==> src/rtl/if_id_queue_pkg.sv <==
// Shared constants for the fetch-to-decode queue: bus widths, enable flags, bubble word.
// Pure declarations; no latency or backpressure of its own.
package if_id_queue_pkg;

   localparam logic ENABLE  = 1'b1;
   localparam logic DISABLE = 1'b0;

   localparam int INST_ADDR_BUS = 32;
   localparam int INST_DATA_BUS = 32;

   localparam logic [INST_DATA_BUS-1:0] ZERO_WORD = '0;

endpackage

==> src/rtl/if_id_queue_storage.sv <==
// DEPTH x WIDTH entry array: one synchronous write port, one asynchronous read port, not reset.
// Write visible on the read port after the edge; no backpressure (caller gates the write enable).
module if_id_queue_storage #(
   parameter int DEPTH = 2,
   parameter int WIDTH = 64
) (
   input  logic                     clock,
   input  logic                     wr_en,
   input  logic [$clog2(DEPTH)-1:0] wr_addr,
   input  logic [WIDTH-1:0]         wr_dat,
   input  logic [$clog2(DEPTH)-1:0] rd_addr,
   output logic [WIDTH-1:0]         rd_dat
);

   logic [WIDTH-1:0] mem_q [DEPTH];

   always_ff @(posedge clock) begin
      if (wr_en) begin
         mem_q[wr_addr] <= wr_dat;
      end
   end

   assign rd_dat = mem_q[rd_addr];

endmodule

==> src/rtl/if_id_queue.sv <==
// Elastic IF/ID buffer of (pc, instruction) pairs with flush; IF_ID_QUEUE_ZERO_BUBBLE_EN zeroes data when empty.
// Latency: pair pushed at edge N is the head after edge N. Backpressure: if_ready low only when full, from registered occupancy.
module if_id_queue
   import if_id_queue_pkg::*;
#(
   parameter int ADDR_WIDTH = INST_ADDR_BUS,
   parameter int DATA_WIDTH = INST_DATA_BUS,
   parameter int DEPTH      = 2
) (
   input  logic                       clock,
   input  logic                       reset,
   input  logic                       flush,
   input  logic                       if_valid,
   output logic                       if_ready,
   input  logic [ADDR_WIDTH-1:0]      if_program_counter,
   input  logic [DATA_WIDTH-1:0]      if_instruction,
   output logic                       id_valid,
   input  logic                       id_ready,
   output logic [ADDR_WIDTH-1:0]      id_program_counter,
   output logic [DATA_WIDTH-1:0]      id_instruction,
   output logic [$clog2(DEPTH+1)-1:0] occupancy
);

   localparam int PW = $clog2(DEPTH);
   localparam int CW = $clog2(DEPTH + 1);
   localparam int EW = ADDR_WIDTH + DATA_WIDTH;
   localparam logic [CW-1:0] FULL_OCC = CW'(DEPTH);

`ifdef IF_ID_QUEUE_ZERO_BUBBLE_EN
   localparam logic ZERO_BUBBLE = ENABLE;
`else
   localparam logic ZERO_BUBBLE = DISABLE;
`endif

   logic [PW-1:0] wr_ptr_q, wr_ptr_d;
   logic [PW-1:0] rd_ptr_q, rd_ptr_d;
   logic [CW-1:0] occ_q, occ_d;
   logic          push, pop;
   logic [EW-1:0] head_dat;

   // Full/empty come from occupancy alone so wrapped pointers are never ambiguous.
   assign if_ready  = (occ_q < FULL_OCC);
   assign id_valid  = (occ_q != '0);
   assign occupancy = occ_q;

   assign push = if_valid & if_ready & ~flush;
   assign pop  = id_valid & id_ready & ~flush;

   always_comb begin
      wr_ptr_d = wr_ptr_q;
      rd_ptr_d = rd_ptr_q;
      occ_d    = occ_q;
      if (flush) begin
         wr_ptr_d = '0;
         rd_ptr_d = '0;
         occ_d    = '0;
      end else begin
         if (push) wr_ptr_d = wr_ptr_q + PW'(1);
         if (pop)  rd_ptr_d = rd_ptr_q + PW'(1);
         case ({push, pop})
            2'b10:   occ_d = occ_q + CW'(1);
            2'b01:   occ_d = occ_q - CW'(1);
            default: occ_d = occ_q;
         endcase
      end
   end

   always_ff @(posedge clock or negedge reset) begin
      if (!reset) begin
         wr_ptr_q <= '0;
         rd_ptr_q <= '0;
         occ_q    <= '0;
      end else begin
         wr_ptr_q <= wr_ptr_d;
         rd_ptr_q <= rd_ptr_d;
         occ_q    <= occ_d;
      end
   end

   if_id_queue_storage #(
      .DEPTH (DEPTH),
      .WIDTH (EW)
   ) u_storage (
      .clock   (clock),
      .wr_en   (push),
      .wr_addr (wr_ptr_q),
      .wr_dat  ({if_program_counter, if_instruction}),
      .rd_addr (rd_ptr_q),
      .rd_dat  (head_dat)
   );

   always_comb begin
      id_program_counter = head_dat[EW-1:DATA_WIDTH];
      id_instruction     = head_dat[DATA_WIDTH-1:0];
      if (ZERO_BUBBLE && !id_valid) begin
         id_program_counter = ADDR_WIDTH'(ZERO_WORD);
         id_instruction     = DATA_WIDTH'(ZERO_WORD);
      end
   end

endmodule

==> config.mk <==
export PLATFORM = asap7
export DESIGN_NAME = if_id_queue
export DESIGN_NICKNAME = d
export VERILOG_FILES = /design/src/rtl/if_id_queue_pkg.sv /design/src/rtl/if_id_queue_storage.sv /design/src/rtl/if_id_queue.sv
export SDC_FILE = /design/constraint.sdc
export NUM_CORES = 1
export LEC_CHECK = 0
export BUFFER_PORTS_ARGS = -buffer_cell BUFx2_ASAP7_75t_R
export CAP_MARGIN = 5
export CELL_PAD_IN_SITES_DETAIL_PLACEMENT = 1
export CELL_PAD_IN_SITES_GLOBAL_PLACEMENT = 1
export CORE_ASPECT_RATIO = 1.25
export CORE_UTILIZATION = 30
export CORNER = WC
export CTS_BUF_LIST = BUFx4_ASAP7_75t_R BUFx8_ASAP7_75t_R
export DETAILED_ROUTE_END_ITERATION = 16
export GPL_TIMING_DRIVEN = 0
export PLACE_DENSITY = 0.59
export SLEW_MARGIN = 30
export SYNTH_ARGS = -nofsm -noshare
export SYNTH_HDL_FRONTEND = slang
export SYNTH_HIERARCHICAL = 1
export SYNTH_MINIMUM_KEEP_SIZE = 0
export SYNTH_SLANG_ARGS = --single-unit
==> constraint.sdc <==
# times in ps, capacitances in fF
create_clock -name clock -period 440 [get_ports clock]
set_input_delay 0 -clock clock [delete_from_list [all_inputs] [get_ports clock]]
set_output_delay 0 -clock clock [all_outputs]
set_load 0.5 [all_outputs]
==> asap7_excerpts/config.mk <==
# Some lines of asap7/config.mk
# The design's config.mk overrides what is set with ?=.
export DONT_USE_CELLS          = *x1p*_ASAP7* *xp*_ASAP7*
export DONT_USE_CELLS          += SDF* ICG*
export MIN_ROUTING_LAYER       ?= M2
export MIN_CLK_ROUTING_LAYER   ?= M4
export MAX_ROUTING_LAYER       ?= M7
==> asap7_excerpts/tech.lef <==
# Some lines of asap7/lef/asap7_tech_1x_201209.lef
LAYER M1
  TYPE ROUTING ;
  DIRECTION VERTICAL ;
  PITCH 0.036 ;
  WIDTH 0.018 ;
END M1
LAYER M2
  TYPE ROUTING ;
  DIRECTION HORIZONTAL ;
  WIDTH 0.018 ;
  PITCH 0.045 0.036 ;
END M2
LAYER M3
  TYPE ROUTING ;
  DIRECTION VERTICAL ;
  PITCH 0.036 ;
  WIDTH 0.018 ;
END M3
LAYER M4
  TYPE ROUTING ;
  DIRECTION HORIZONTAL ;
  PITCH 0.048 ;
  WIDTH 0.024 ;
END M4
LAYER M5
  TYPE ROUTING ;
  DIRECTION VERTICAL ;
  PITCH 0.048 ;
  WIDTH 0.024 ;
END M5
LAYER M6
  TYPE ROUTING ;
  DIRECTION HORIZONTAL ;
  PITCH 0.064 ;
  WIDTH 0.032 ;
END M6
LAYER M7
  TYPE ROUTING ;
  DIRECTION VERTICAL ;
  PITCH 0.064 ;
  WIDTH 0.032 ;
  TYPE ROUTING ;
  DIRECTION VERTICAL ;
END M7
# Some lines of asap7/lef/asap7sc7p5t_28_R_1x_220121a.lef
SITE asap7sc7p5t
  CLASS CORE ;
  SIZE 0.054 BY 0.270 ;
END asap7sc7p5t
==> asap7_excerpts/setRC.tcl <==
# Some lines of asap7/setRC.tcl
# Resistance in kohm and capacitance in fF, per um of wire. Final timing uses extracted values instead.
set_layer_rc -layer M2 -resistance 4.62311E-02 -capacitance 1.84542E-01
set_layer_rc -layer M3 -resistance 3.63251E-02 -capacitance 1.53955E-01
set_layer_rc -layer M4 -resistance 2.03083E-02 -capacitance 1.89434E-01
set_layer_rc -layer M5 -resistance 1.93005E-02 -capacitance 1.71593E-01
set_layer_rc -layer M6 -resistance 1.18619E-02 -capacitance 1.76146E-01
set_layer_rc -layer M7 -resistance 1.25311E-02 -capacitance 1.47030E-01
set_wire_rc -signal -resistance 3.23151E-02 -capacitance 1.73323E-01
set_wire_rc -clock -resistance 5.13971E-02 -capacitance 1.44549E-01
==> asap7_excerpts/cells.lib <==
/* Excerpt of the cell library that the flow read, with its values unchanged. Cells: for some kinds
   of gate, the type with the most total area after synthesis of run 1. Some cells of the worst
   setup path after layout of run 1 are included. Delay tables are given for some arcs of that path.
   All files have the units and conditions of the first. Other cells, attributes and tables are
   omitted. */
/* asap7/lib/NLDM/asap7sc7p5t_AO_RVT_SS_nldm_211120.lib.gz */
library (asap7sc7p5t_AO_RVT_SS_nldm_211120) {
  delay_model : table_lookup;
  capacitive_load_unit (1,ff);
  leakage_power_unit : "1pW";
  time_unit : "1ps";
  voltage_unit : "1V";
  nom_temperature : 100;
  nom_voltage : 0.63;
  operating_conditions (PVT_0P63V_100C) {
    process : 1;
    temperature : 100;
    voltage : 0.63;
  }
  cell (AO21x2_ASAP7_75t_R) {
    area : 0.10206;
    leakage_power () {
      value : 2239.41;
    }
    pin (Y) {
      direction : output;
      function : "(A1 * A2) + (B)";
    }
    pin (A1) {
      direction : input;
      capacitance : 0.514953;
    }
    pin (A2) {
      direction : input;
      capacitance : 0.529686;
    }
    pin (B) {
      direction : input;
      capacitance : 0.530288;
    }
  }
}
/* asap7/lib/NLDM/asap7sc7p5t_INVBUF_RVT_SS_nldm_220122.lib.gz */
library (asap7sc7p5t_INVBUF_RVT_SS_nldm_211120) {
  lu_table_template (delay_template_7x7_x1) {
    variable_1 : input_net_transition;
    variable_2 : total_output_net_capacitance;
  }
  cell (BUFx12f_ASAP7_75t_R) {
    area : 0.26244;
    pin (Y) {
      direction : output;
      function : "A";
      timing () {
        related_pin : "A";
        timing_sense : positive_unate;
        timing_type : combinational;
        cell_fall (delay_template_7x7_x1) {
          index_1 ("5, 10, 20, 40, 80, 160, 320");
          index_2 ("5.76, 11.52, 23.04, 46.08, 92.16, 184.32, 368.64");
          values ( \
            "23.6918, 27.183, 32.9669, 43.2012, 62.624, 100.929, 177.244", \
            "25.4986, 28.969, 34.8363, 45.0602, 64.4995, 102.77, 179.099", \
            "29.0593, 32.5401, 38.3437, 48.5893, 68.0338, 106.332, 182.655", \
            "35.9052, 39.4659, 45.3064, 55.5714, 74.96, 113.255, 189.539", \
            "45.8674, 49.6192, 55.7432, 66.1975, 85.6424, 123.823, 200.111", \
            "59.0847, 63.2252, 69.7302, 80.5908, 100.303, 138.447, 214.637", \
            "76.0352, 80.6907, 87.8992, 99.342, 119.361, 157.613, 233.772" \
          );
        }
      }
    }
    pin (A) {
      direction : input;
      capacitance : 2.17579;
    }
  }
}
/* asap7/lib/NLDM/asap7sc7p5t_OA_RVT_SS_nldm_211120.lib.gz */
library (asap7sc7p5t_OA_RVT_SS_nldm_211120) {
  cell (OA21x2_ASAP7_75t_R) {
    area : 0.10206;
    leakage_power () {
      value : 2495.68;
    }
    pin (Y) {
      direction : output;
      function : "(A1 * B) + (A2 * B)";
    }
    pin (A1) {
      direction : input;
      capacitance : 0.513005;
    }
    pin (A2) {
      direction : input;
      capacitance : 0.542924;
    }
    pin (B) {
      direction : input;
      capacitance : 0.531608;
    }
  }
}
/* asap7/lib/NLDM/asap7sc7p5t_SEQ_RVT_SS_nldm_220123.lib */
library (asap7sc7p5t_SEQ_RVT_SS_nldm_220123) {
  cell (DFFHQNx1_ASAP7_75t_R) {
    area : 0.2916;
    leakage_power () {
      value : 3148.24;
    }
    pin (QN) {
      direction : output;
      function : "IQN";
    }
    pin (CLK) {
      direction : input;
      capacitance : 0.446638;
    }
    pin (D) {
      direction : input;
      capacitance : 0.524726;
    }
    ff (IQN,IQNN) {
      clocked_on : "CLK";
      next_state : "!D";
    }
  }
}
/* asap7/lib/NLDM/asap7sc7p5t_SIMPLE_RVT_SS_nldm_211120.lib.gz */
library (asap7sc7p5t_SIMPLE_RVT_SS_nldm_211120) {
  lu_table_template (delay_template_7x7_x1) {
    variable_1 : input_net_transition;
    variable_2 : total_output_net_capacitance;
  }
  cell (AND2x4_ASAP7_75t_R) {
    area : 0.1458;
    pin (Y) {
      direction : output;
      function : "(A * B)";
      timing () {
        related_pin : "A";
        timing_sense : positive_unate;
        timing_type : combinational;
        cell_fall (delay_template_7x7_x1) {
          index_1 ("5, 10, 20, 40, 80, 160, 320");
          index_2 ("2.88, 5.76, 11.52, 23.04, 46.08, 92.16, 184.32");
          values ( \
            "28.6154, 33.2683, 41.2069, 55.7248, 83.9237, 139.918, 251.681", \
            "30.2668, 34.9419, 42.8763, 57.4039, 85.6072, 141.6, 253.367", \
            "33.8165, 38.4801, 46.4199, 60.959, 89.1822, 145.18, 256.948", \
            "41.166, 45.7894, 53.7064, 68.2705, 96.4793, 152.477, 264.248", \
            "52.9337, 57.8123, 65.9665, 80.587, 108.803, 164.814, 276.547", \
            "68.7094, 74.0895, 82.6853, 97.5509, 125.807, 181.814, 293.544", \
            "90.0822, 96.0803, 105.4, 120.829, 149.275, 205.306, 317.226" \
          );
        }
      }
    }
    pin (A) {
      direction : input;
      capacitance : 0.952813;
    }
    pin (B) {
      direction : input;
      capacitance : 0.914873;
    }
  }
  cell (AND3x1_ASAP7_75t_R) {
    area : 0.08748;
    leakage_power () {
      value : 1507.8;
    }
    pin (Y) {
      direction : output;
      function : "(A * B * C)";
    }
    pin (A) {
      direction : input;
      capacitance : 0.548668;
    }
    pin (B) {
      direction : input;
      capacitance : 0.511133;
    }
    pin (C) {
      direction : input;
      capacitance : 0.510343;
    }
  }
  cell (NAND2x1_ASAP7_75t_R) {
    area : 0.08748;
    leakage_power () {
      value : 1019.9;
    }
    pin (Y) {
      direction : output;
      function : "(!A) + (!B)";
    }
    pin (A) {
      direction : input;
      capacitance : 0.924899;
    }
    pin (B) {
      direction : input;
      capacitance : 0.924444;
    }
  }
  cell (NOR2x1_ASAP7_75t_R) {
    area : 0.08748;
    pin (Y) {
      direction : output;
      function : "(!A * !B)";
      timing () {
        related_pin : "B";
        timing_sense : negative_unate;
        timing_type : combinational;
        cell_rise (delay_template_7x7_x1) {
          index_1 ("5, 10, 20, 40, 80, 160, 320");
          index_2 ("0.72, 1.44, 2.88, 5.76, 11.52, 23.04, 46.08");
          values ( \
            "12.1889, 16.9342, 26.1668, 44.5129, 81.1016, 154.208, 300.317", \
            "13.4956, 18.2622, 27.5688, 45.9378, 82.7083, 155.675, 301.895", \
            "16.5138, 21.2471, 30.6211, 48.9933, 85.4895, 158.619, 304.702", \
            "20.4932, 26.8619, 36.9603, 55.316, 91.9271, 164.929, 310.919", \
            "25.4163, 33.7926, 47.462, 68.3238, 104.858, 177.894, 323.032", \
            "30.898, 42.3245, 60.5409, 88.2329, 130.883, 203.894, 349.498", \
            "36.5327, 51.5052, 75.9461, 112.316, 169.817, 256.109, 400.973" \
          );
        }
      }
    }
    pin (A) {
      direction : input;
      capacitance : 0.940205;
    }
    pin (B) {
      direction : input;
      capacitance : 0.955654;
    }
  }
}
==> The excerpt's cells in the synthesized netlist of run 1 <==
{ "synth_cell_usage": {"columns": ["cell", "n", "area_um2"], "rows": [
  ["DFFHQNx1", 128, 37.325],
  ["AO21x2", 116, 11.839],
  ["OA21x2", 66, 6.736],
  ["AND3x1", 65, 5.686],
  ["NAND2x1", 65, 5.686],
  ["NOR2x1", 65, 5.686],
  ["BUFx12f", 7, 1.837],
  ["AND2x4", 2, 0.292],
  ["types not in the excerpt (15)", 140, 10.512],
  ["all cells", 654, 85.599]
]} }

==> Worst setup path after layout of run 1, arc by arc <==
Loads are pin plus wire capacitance. Wire resistance can move a delay away from a plain table lookup.
{ "layout_launch": {"path_kind": "register to register", "launch_clk_at_ps": 114.6} }
{ "layout_path_arcs": {"columns": ["cell", "pins", "edges", "wire_delay_in_ps", "in_slew_ps", "fanout", "output_load_fF", "cell_delay_ps", "t_out_ps"], "rows": [
  ["DFFASRHQNx1", "CLK -> QN", "rise -> fall", 0.0, 24.6, 4, 4.13, 119.8, 234.4],
  ["AND2x4", "A -> Y", "fall -> fall", 0.3, 74.4, 5, 4.13, 53.3, 288.0],
  ["AND2x2", "B -> Y", "fall -> fall", 0.5, 20.4, 3, 3.44, 40.0, 328.5],
  ["AND2x4", "A -> Y", "fall -> fall", 0.2, 25.7, 2, 3.40, 36.7, 365.3],
  ["BUFx12f", "A -> Y", "fall -> fall", 0.2, 16.5, 10, 18.49, 33.3, 398.9],
  ["BUFx12f", "A -> Y", "fall -> fall", 3.1, 28.0, 10, 11.71, 34.2, 436.2],
  ["NOR2x1", "B -> Y", "fall -> rise", 3.0, 21.4, 1, 0.88, 17.9, 457.0],
  ["AO21x2", "B -> Y", "rise -> rise", 0.1, 24.7, 1, 0.69, 26.6, 483.7],
  ["BUFx2", "A -> Y", "rise -> rise", 0.1, 13.7, 1, 0.83, 25.4, 509.1]
]} }
{ "layout_capture": {"t_arrival_ps": 509.2, "required_time_ps": 533.1, "setup_slack_ps": 23.9} }

==> results.py, run 1 <==
metrics = {
    "outcome": {
        "status": "finished, final reports clean",
    },
    "global_route": {
        "grt_pass1_vias": 7437,
        "grt_max_degree": 17,
        "grtUsageTotal_pct": 7.83,
        "grt_pass1_wl_um": 3590,
        "grt-ovfl-total": 0,
    },
    "sta": {
        "fin_setup_tns_ps": 0,
        "fmax_mhz": 2400,
        "rsz0062_at_grt": "false",
        "timing.final.crit_share_pct": 94.6,
        "setup_violations": 0,
        "finalCriticalPeriod_ps": 416,
        "worst_pin_slew_ps": 81.8,
        "hold_viol": 0,
        "drv_slew": 0,
        "clock_skew_ps": 7.47,
        "max-slew-margin-rel_pct": 74.4,
        "setup_ws_ps": 23.9,
    },
    "clock_tree": {
        "clock_latency_ps": 115,
        "htree_levels": 4,
        "cts_sinks": 132,
        "cts-root-buf": "BUFx4",
        "clk_pin_slew_ps": 25,
        "clockBufferDepth": 2,
        "numCtsBuffers": 17,
        "cts_tree": "built",
    },
    "logic_synthesis": {
        "ys_warn_count": 33,
        "yosysTopAreaCell": "DFFHQNx1",
        "synthFlopType": "DFFHQNx1",
        "synth_area_um2": 85.6,
        "async_flop_share_pct": 3.03,
        "synth_most_common_cell": "DFFHQNx1",
        "ys_ff_latch": 132,
        "syn_area_per_cell_um2": 0.131,
        "synth.top_cell.area_share_pct": 43.6,
        "post_synth_inst_count": 654,
        "synth.area.top_cells": "DFFHQNx1, AO21x2, OA21x2",
        "yosys-top-cells-count": "DFFHQNx1, AO21x2, INVx1, OA21x2",
        "ys_seq_area_share_pct": 45.4,
        "synth_cell_types": 23,
    },
    "critical_path": {
        "cp-start-kind": "register",
        "worst-path-max-fanout": 10,
        "r2r_cells": 8,
        "critPathArrivalTime_ps": 509,
        "crit-reg2reg-launch": "occupancy[1]",
        "required_ps": 533,
        "end_kind": "register",
        "r2r_end": "u_storage/mem_q[1][10]",
        "startpoint": "occupancy[1]",
        "critical_path_class": "reg -> reg",
        "r2r_slack_ps": 24,
        "cp-endpoint": "u_storage/mem_q[1][10]",
    },
    "route": {
        "drc": 0,
        "wl_m4_um": 106,
        "via_per_inst": 5.82,
        "first_iter_violations": 102,
        "routed-wl-m3_um": 1240,
        "wirelength_um": 2340,
        "vias": 7205,
        "first_pass_iters": 3,
        "drt-wirelength-per-cell_um": 1.89,
        "wl_m2_um": 920,
        "drtAntennaViolNets": 0,
    },
    "run": {
        "cap_violations": 0,
    },
    "power": {
        "p_int_uw": 772,
        "seq_power_share_pct": 43.5,
        "power.share.clock_pct": 22.3,
        "power.switching_uw": 283,
        "p_leak_nw": 1560,
        "swShare_pct": 26.8,
        "ir_worst_vdd_mv": 2.35,
        "pwr-share-comb_pct": 34.3,
        "p_per_area_mw_per_mm2": 8480,
    },
    "floorplan": {
        "coreArea_um2": 281,
        "die_y_um": 20.9,
        "rows": 69,
        "initial_core_util_pct": 30.5,
        "die_w_um": 17.1,
        "io_pins": 137,
        "dieArea_um2": 357,
    },
    "final_layout": {
        "n_antenna_cell": 0,
        "nNetsFinal": 1156,
        "drive_gt1_share_pct": 62.0,
        "area_delta_synth_final_pct": 45.5,
    },
    "placed_design": {
        "pre_cts_ws_ps": 43.5,
        "gp_congestion": 0.530,
        "hpwl_um": 1510,
        "io_buffers": 136,
    },
    "min_path": {
        "hold_class": "in -> reg",
    },
}
-- worst max-delay path, stage by stage, from the launching register on --
cell and delay (ps):
DFFASRHQNx1 120, AND2x4 53, AND2x2 40, AND2x4 37, BUFx12f 33, BUFx12f 34
NOR2x1 18, AO21x2 27, BUFx2 25
-- registers in the layout, summed over array words and instances (netlist names) --
register,cells
rd_ptr_q,1
occupancy,2
u_storage/mem_q,128
wr_ptr_q,1
-- layout make-up --
class                      instances  area, um2
buffer                            48       5.92
clock inverter                     9      0.671
timing repair buffer             411       30.0
fill                            1907        156
clock buffer                      23       3.59
sequential                       132       38.8
tap                              138       4.02
inverter                          71       3.13
multi-input combinational        402       38.2
tie                                4      0.175
-- metrics by stage --
| step | cell area (um2) | util [%] | instances | power [mW] | hold slack [ps] |
|---|---|---|---|---|---|
| after floorplan | 85.7 | - | 657 | 0.677 | -28.2 |
| after global placement | 99.7 | 35.5 | 931 | 0.750 | -3.70 |
| after detailed placement | 99.7 | 35.5 | 931 | 0.755 | -3.20 |
| after CTS | 119 | 42.3 | 1159 | 1.05 | -77.4 |
| after global routing | 125 | 44.4 | 1238 | 1.09 | 1.57 |
| final | 125 | 44.4 | 1238 | 1.06 | 10.5 |
-- logic make-up after synthesis --
| logic type | Yosys count | synth area share [%] |
|---|---|---|
| compound gates | 199 | 23.5 |
| xor+xnor | 1 | 0.187 |
| buf+inv | 119 | 9.91 |
| flops | 132 | 45.4 |
| other cells | 1 | 0.0511 |
| simple gates | 202 | 20.9 |
-- layout by cell type (no fill, tap or decap), drive strengths merged --
cell         n
NOR3         1
OA21        66
DFFASRHQN    4
INV         80
AND3        65
AO21       131
TIEHI        4
DFFHQN     128
NAND2       66
AOI22        1
AOI21        1
XNOR2        1
BUF        482
NOR2        65
AND2         5
-- timing repair --
item | in CTS | in global routing
hold endpoints to repair | 136 | 132
setup buffers | 1 | 0
hold buffers | 195 | 79
setup endpoints to repair | 64 | 8
resized for setup | 22 | 2
pin swaps | 0 | 0
-- worst min path at each step --
stage                       startpoint  cells after the start  slack [ps]                      to
global route                  if_valid                      5           2                wr_ptr_q
detailed placement               reset                      1          -3            occupancy[1]
finish                        if_valid                      5          10                wr_ptr_q
CTS                 if_instruction[18]                      2         -77  u_storage/mem_q[1][18]
global placement                 reset                      1          -4            occupancy[1]
floorplan                        reset                      0         -28            occupancy[0]
-- power groups by stage --
stage	Combinational, mW	Sequential (mW)	Clock, mW
finish	0.362	0.459	0.235
global route	0.382	0.463	0.250
CTS	0.352	0.460	0.240
detailed placement	0.287	0.468	0
global placement	0.283	0.466	0
floorplan	0.214	0.463	0
-- metal layers --
metal  track usage, %  up-vias  part of all wire, %
M7                  0        -                    0
M6                  0        0                    0
M5               2.29        0                  3.1
M4               2.17       91                  4.5
M3               17.4      254                   53
M2               15.9     3879                   39
M1                  -     2981                    -
No activity file was read; power rests on OpenSTA's default activity.
==> run 2, diff against run 1 <==
--- a/config.mk
+++ b/config.mk
@@ -19,6 +19,4 @@
 export SLEW_MARGIN = 30
 export SYNTH_ARGS = -nofsm -noshare
 export SYNTH_HDL_FRONTEND = slang
-export SYNTH_HIERARCHICAL = 1
-export SYNTH_MINIMUM_KEEP_SIZE = 0
 export SYNTH_SLANG_ARGS = --single-unit
==> results.py, run 2 <==
metrics = {
    "outcome": {
        "status": "finished, final reports clean",
    },
    "global_route": {
        "grt_max_degree": 17,
        "grt_pass1_vias": 8184,
        "grt-ovfl-total": 0,
        "grtUsageTotal_pct": 8.38,
        "grt_pass1_wl_um": 4000,
    },
    "floorplan": {
        "initial_core_util_pct": 30.2,
        "io_pins": 137,
        "die_y_um": 21.6,
        "dieArea_um2": 380,
        "die_w_um": 17.6,
        "rows": 72,
        "coreArea_um2": 303,
    },
    "logic_synthesis": {
        "ys_ff_latch": 132,
        "synthFlopType": "DFFHQNx1",
        "post_synth_inst_count": 738,
        "syn_area_per_cell_um2": 0.124,
        "synth_most_common_cell": "INVx1",
        "yosysTopAreaCell": "DFFHQNx1",
        "synth_area_um2": 91.8,
        "synth.area.top_cells": "DFFHQNx1, OA21x2, AND4x1",
        "yosys-top-cells-count": "INVx1, OA21x2, DFFHQNx1, NAND2x1",
        "ys_seq_area_share_pct": 42.3,
        "ys_warn_count": 1,
        "async_flop_share_pct": 3.03,
        "synth.top_cell.area_share_pct": 40.7,
        "synth_cell_types": 25,
    },
    "route": {
        "drc": 0,
        "first_pass_iters": 3,
        "drt-wirelength-per-cell_um": 2.02,
        "via_per_inst": 6.12,
        "first_iter_violations": 94,
        "vias": 8043,
        "wirelength_um": 2660,
        "drtAntennaViolNets": 0,
    },
    "sta": {
        "setup_ws_ps": 21.1,
        "max-slew-margin-rel_pct": 63.4,
        "worst_pin_slew_ps": 117,
        "drv_slew": 0,
        "setup_violations": 0,
        "clock_skew_ps": 7.52,
        "timing.final.crit_share_pct": 95.2,
        "finalCriticalPeriod_ps": 419,
        "holdWs_ps": 3.10,
        "fmax_mhz": 2390,
        "hold_viol": 0,
        "rsz0062_at_grt": "true",
    },
    "critical_path": {
        "worst_path_max_delay_cell": "DFFASRHQNx1",
        "crit-reg2reg-launch": "occupancy[1]",
        "end_kind": "primary output",
        "r2r_end": "u_storage.mem_q[0][17]",
        "r2r_cells": 6,
        "required_ps": 440,
        "r2r_slack_ps": 52,
        "worst-path-max-fanout": 10,
        "cp-endpoint": "id_instruction[1]",
        "crit_chain": "BUFx6f > BUFx3 > NAND2x1 > OA21x2 > BUFx2",
        "critical_path_class": "reg -> out",
        "max_stage_delay_ps": 111,
        "cp-start-kind": "register",
        "startpoint": "rd_ptr_q",
        "critPathArrivalTime_ps": 419,
    },
    "final_layout": {
        "n_fill_cell": 2148,
        "drive_gt1_share_pct": 56.2,
        "regMostFlops": "u_storage.mem_q",
        "layout_commonest_cell": "BUFx2",
        "n_antenna_cell": 0,
        "area_delta_synth_final_pct": 41.4,
        "layout_common_cells": "BUFx2, INVx1, OA21x2, DFFHQNx1, NAND2x1",
        "nNetsFinal": 1227,
        "largest_reg_flops": 128,
    },
    "min_path": {
        "hold_class": "in -> reg",
    },
    "placed_design": {
        "gp_congestion": 0.530,
        "pre_cts_ws_ps": 73.7,
        "io_buffers": 136,
        "hpwl_um": 1750,
    },
    "power": {
        "p_per_area_mw_per_mm2": 7790,
        "ir_worst_vdd_mv": 2.45,
        "p_leak_nw": 1610,
    },
    "clock_tree": {
        "clock_latency_ps": 116,
        "cts-root-buf": "BUFx4",
        "cts_sinks": 132,
        "clk_pin_slew_ps": 25,
        "htree_levels": 4,
        "numCtsBuffers": 17,
        "cts_tree": "built",
        "clockBufferDepth": 2,
    },
    "run": {
        "cap_violations": 0,
    },
}
-- run 2: kinds of logic (layout without fill, tap and decap cells) --
logic type	after synthesis	after routing	synth area share, %
compound gates	199	199	21.5
xor+xnor	1	1	0.175
buf+inv	202	632	14.4
flops	132	132	42.3
other cells	1	4	0.0477
simple gates	203	203	21.5
-- run 2: final cells by class --
type	instances	area, um2	share of cell area, %
flip-flops and latches	132	38.8	29.9
well taps	144	4.20	3.24
multi-input cells	403	39.7	30.6
repair buffers	399	29.1	22.4
inverters	132	5.79	4.46
clock inverters	9	0.627	0.483
clock buffers	23	3.81	2.93
tie cells	4	0.175	0.135
plain buffers	69	7.54	5.81
-- run 2: metal layers --
layer  track usage, %  routed length [um]
M6                  0                   0
M2               18.0                1060
M5               2.15                  77
M4               2.38                 166
M3               18.1                1360
M7                  0                   0
-- run 2: worst min path at each step --
stage                     depth (start not counted)  slack (ps)                endpoint                  start
after floorplan                                   0         -28            occupancy[0]                  reset
after global placement                            1          -3            occupancy[0]                  reset
after detailed placement                          1          -3            occupancy[0]                  reset
after CTS                                         4         -46  u_storage.mem_q[0][39]  if_program_counter[7]
after global routing                              6        -0.6  u_storage.mem_q[0][39]  if_program_counter[7]
final                                             6           3  u_storage.mem_q[0][39]  if_program_counter[7]
-- run 2: repair_timing --
item                                    in CTS  in global routing
setup buffers                                0                  1
endpoints found under the setup margin      40                 42
endpoints found under the hold margin      135                 50
pin swaps                                    0                  0
resized for setup                            5                  4
hold buffers                               211                 51
-- run 2: power by group --
| group | leakage [nW] | switching [mW] | internal, mW |
|---|---|---|---|
| Sequential | 406 | 0.0327 | 0.408 |
| Combinational | 1130 | 0.132 | 0.191 |
| Clock | 79.8 | 0.109 | 0.135 |
| Total | 1610 | 0.274 | 0.735 |
-- run 2: worst max-delay path, delay by kind of cell, from the launching register on --
| kind | cells | cell delay, ps |
|---|---|---|
| AOI/OAI and AO/OA | 1 | 37 |
| buffers and inverters | 3 | 124 |
| DFF | 1 | 111 |
| and+or+nand+nor | 1 | 29 |
-- run 2: through the flow --
| stage | instances | total power [mW] | utilization, % | cell area, um2 | setup TNS, ps |
|---|---|---|---|---|---|
| 4_1_cts | 1264 | 1.01 | 41.5 | 126 | 0 |
| 6_report | 1315 | 1.01 | 42.8 | 130 | 0 |
| 5_1_grt | 1315 | 1.05 | 42.8 | 130 | -7.00 |
| 2_1_floorplan | 741 | 0.668 | - | 91.9 | 0 |
| 3_3_place_gp | 1021 | 0.746 | 34.9 | 106 | 0 |
| 3_5_place_dp | 1021 | 0.747 | 34.9 | 106 | 0 |
==> run 3, diff against run 2 <==
--- a/config.mk
+++ b/config.mk
@@ -5,7 +5,7 @@
 export SDC_FILE = /design/constraint.sdc
 export NUM_CORES = 1
 export LEC_CHECK = 0
-export BUFFER_PORTS_ARGS = -buffer_cell BUFx2_ASAP7_75t_R
+export BUFFER_PORTS_ARGS = -buffer_cell BUFx4_ASAP7_75t_R
 export CAP_MARGIN = 5
 export CELL_PAD_IN_SITES_DETAIL_PLACEMENT = 1
 export CELL_PAD_IN_SITES_GLOBAL_PLACEMENT = 1
==> constraint.sdc (replaced) <==
# times in ps, capacitances in fF
create_clock -name clock -period 440 [get_ports clock]
set_input_delay 44 -clock clock [delete_from_list [all_inputs] [get_ports clock]]
set_output_delay 44 -clock clock [all_outputs]
set_load 0.5 [all_outputs]
==> results.py, run 3 (synthesis gave the netlist of run 2 again) <==
metrics = {
    "sta": {
        "setup_violations": 53,
        "worst_pin_slew_ps": 118,
        "rsz0062_at_grt": "true",
        "hold_viol": 0,
        "fmax_mhz": 2200,
        "clock_skew_ps": 8.18,
        "finalCriticalPeriod_ps": 455,
        "max-slew-margin-rel_pct": 63.0,
        "setup_ws_ps": -15.2,
        "timing.final.crit_share_pct": 103,
        "fin_setup_tns_ps": -496,
        "drv_slew": 0,
    },
    "critical_path": {
        "end_kind": "primary output",
        "r2r_cells": 6,
        "critical_path_class": "reg -> out",
        "cp-start-kind": "register",
        "required_ps": 396,
        "critPathArrivalTime_ps": 411,
        "worst-path-max-fanout": 10,
    },
    "run": {
        "cap_violations": 0,
    },
    "route": {
        "first_pass_iters": 4,
        "first_iter_violations": 64,
        "drtAntennaViolNets": 0,
        "routed-wl-m3_um": 1270,
        "drc": 0,
        "top_layer": "M5",
        "wirelength_um": 2530,
        "vias": 7182,
        "drt-wirelength-per-cell_um": 2.24,
        "wl_m2_um": 1040,
        "via_per_inst": 6.35,
        "wl_m4_um": 144,
    },
    "final_layout": {
        "final_area_um2": 124,
        "largest_reg_flops": 128,
        "area_delta_synth_final_pct": 35.2,
        "layout_commonest_cell": "INVx1",
        "layout_common_cells": "INVx1, OA21x2, DFFHQNx1, BUFx4, BUFx2",
        "nNetsFinal": 1043,
        "drive_gt1_share_pct": 49.6,
        "n_antenna_cell": 0,
        "fin_util_pct": 40.9,
        "regMostFlops": "u_storage.mem_q",
    },
    "floorplan": {
        "coreArea_um2": 303,
        "io_pins": 137,
        "dieArea_um2": 380,
        "die_y_um": 21.6,
        "initial_core_util_pct": 30.2,
        "die_w_um": 17.6,
        "rows": 72,
    },
    "min_path": {
        "hold_depth": 4,
        "hold_class": "in -> reg",
    },
    "placed_design": {
        "io_buffers": 136,
        "pre_cts_ws_ps": 56.2,
        "place_area_um2": 110,
        "gp_congestion": 0.536,
        "hpwl_um": 1760,
    },
    "global_route": {
        "grt_pass1_wl_um": 3810,
        "grt-ovfl-total": 0,
        "grt_max_degree": 17,
        "grtUsageTotal_pct": 8.09,
        "grt_pass1_vias": 7198,
    },
    "clock_tree": {
        "cts_sinks": 132,
        "clock_latency_ps": 116,
        "htree_levels": 4,
        "clockBufferDepth": 2,
        "cts_tree": "built",
        "clk_pin_slew_ps": 25,
        "numCtsBuffers": 17,
        "cts-root-buf": "BUFx4",
    },
    "power": {
        "p_leak_nw": 1600,
        "ir_worst_vdd_mv": 2.60,
        "p_per_area_mw_per_mm2": 8290,
        "power.total_mw": 1.03,
    },
    "outcome": {
        "failed_checks": "setup timing",
        "status": "finished with violations",
    },
}
-- run 3: cell count changes in the layout (fill, tap and decap cells not counted), moves of 2 or more --
cell / previous run / this run
BUFx12f: 6 / 16
BUFx4: 3 / 124
BUFx8: 20 / 18
BUFx6f: 14 / 35
NAND2x2: 1 / 17
NAND2x1: 65 / 49
BUFx2: 436 / 100
-- run 3: area by class of cell --
class	instances	area, um2
fillers	1929	179
multi-input cells	403	40.6
flip-flops and latches	132	38.8
repair buffers	214	21.0
plain buffers	70	9.14
inverters	132	5.79
well taps	144	4.20
clock buffers	22	3.56
clock inverters	10	0.700
tie cells	4	0.175
-- run 3: worst max-delay path, cell delays in order (launching register included) --
cell	delay (ps)
DFFASRHQNx1	95
BUFx3	43
BUFx12f	33
BUFx12f	32
NAND2x1	19
OA21x2	37
BUFx4	35
-- run 3: worst paths after layout --
path / end / from / slack [ps]
min in group asynchronous: occupancy[1] / reset / 17
hold / removal: u_storage.mem_q[0][39] / if_program_counter[7] / 11
setup / recovery: id_instruction[1] / rd_ptr_q / -15
setup reg to reg: occupancy[0] / occupancy[1] / 71
hold reg to reg: u_storage.mem_q[0][39] / u_storage.mem_q[0][39] / 88
max in group asynchronous: wr_ptr_q / reset / 395
-- run 3: repair_timing --
action	4_1_cts	5_1_grt
endpoints found under the hold margin	70	0
endpoints found under the setup margin	64	64
hold buffers	71	0
gates resized for setup	19	87
pin swaps	0	1
setup buffers	1	2
gates cloned	0	4
-- run 3: routing by layer --
layer | vias up | global-route usage (%)
M7 | - | 0
M6 | 0 | 0
M5 | 0 | 2.26
M4 | 82 | 2.49
M3 | 295 | 16.8
M2 | 3856 | 17.8
M1 | 2949 | -
-- run 3: report_power, final --
part,internal (mW),leakage (nW),total [mW],switching [mW]
Clock,0.127,75.9,0.235,0.108
Combinational,0.217,1110,0.349,0.131
Sequential,0.408,406,0.444,0.0350
-- run 3: stage by stage --
stage | hold slack, ps | instances
after floorplan | 15.8 | 741
after global placement | 46.1 | 1021
after detailed placement | 46.3 | 1021
after CTS | 4.64 | 1125
after global routing | 3.33 | 1131
final | 10.6 | 1131
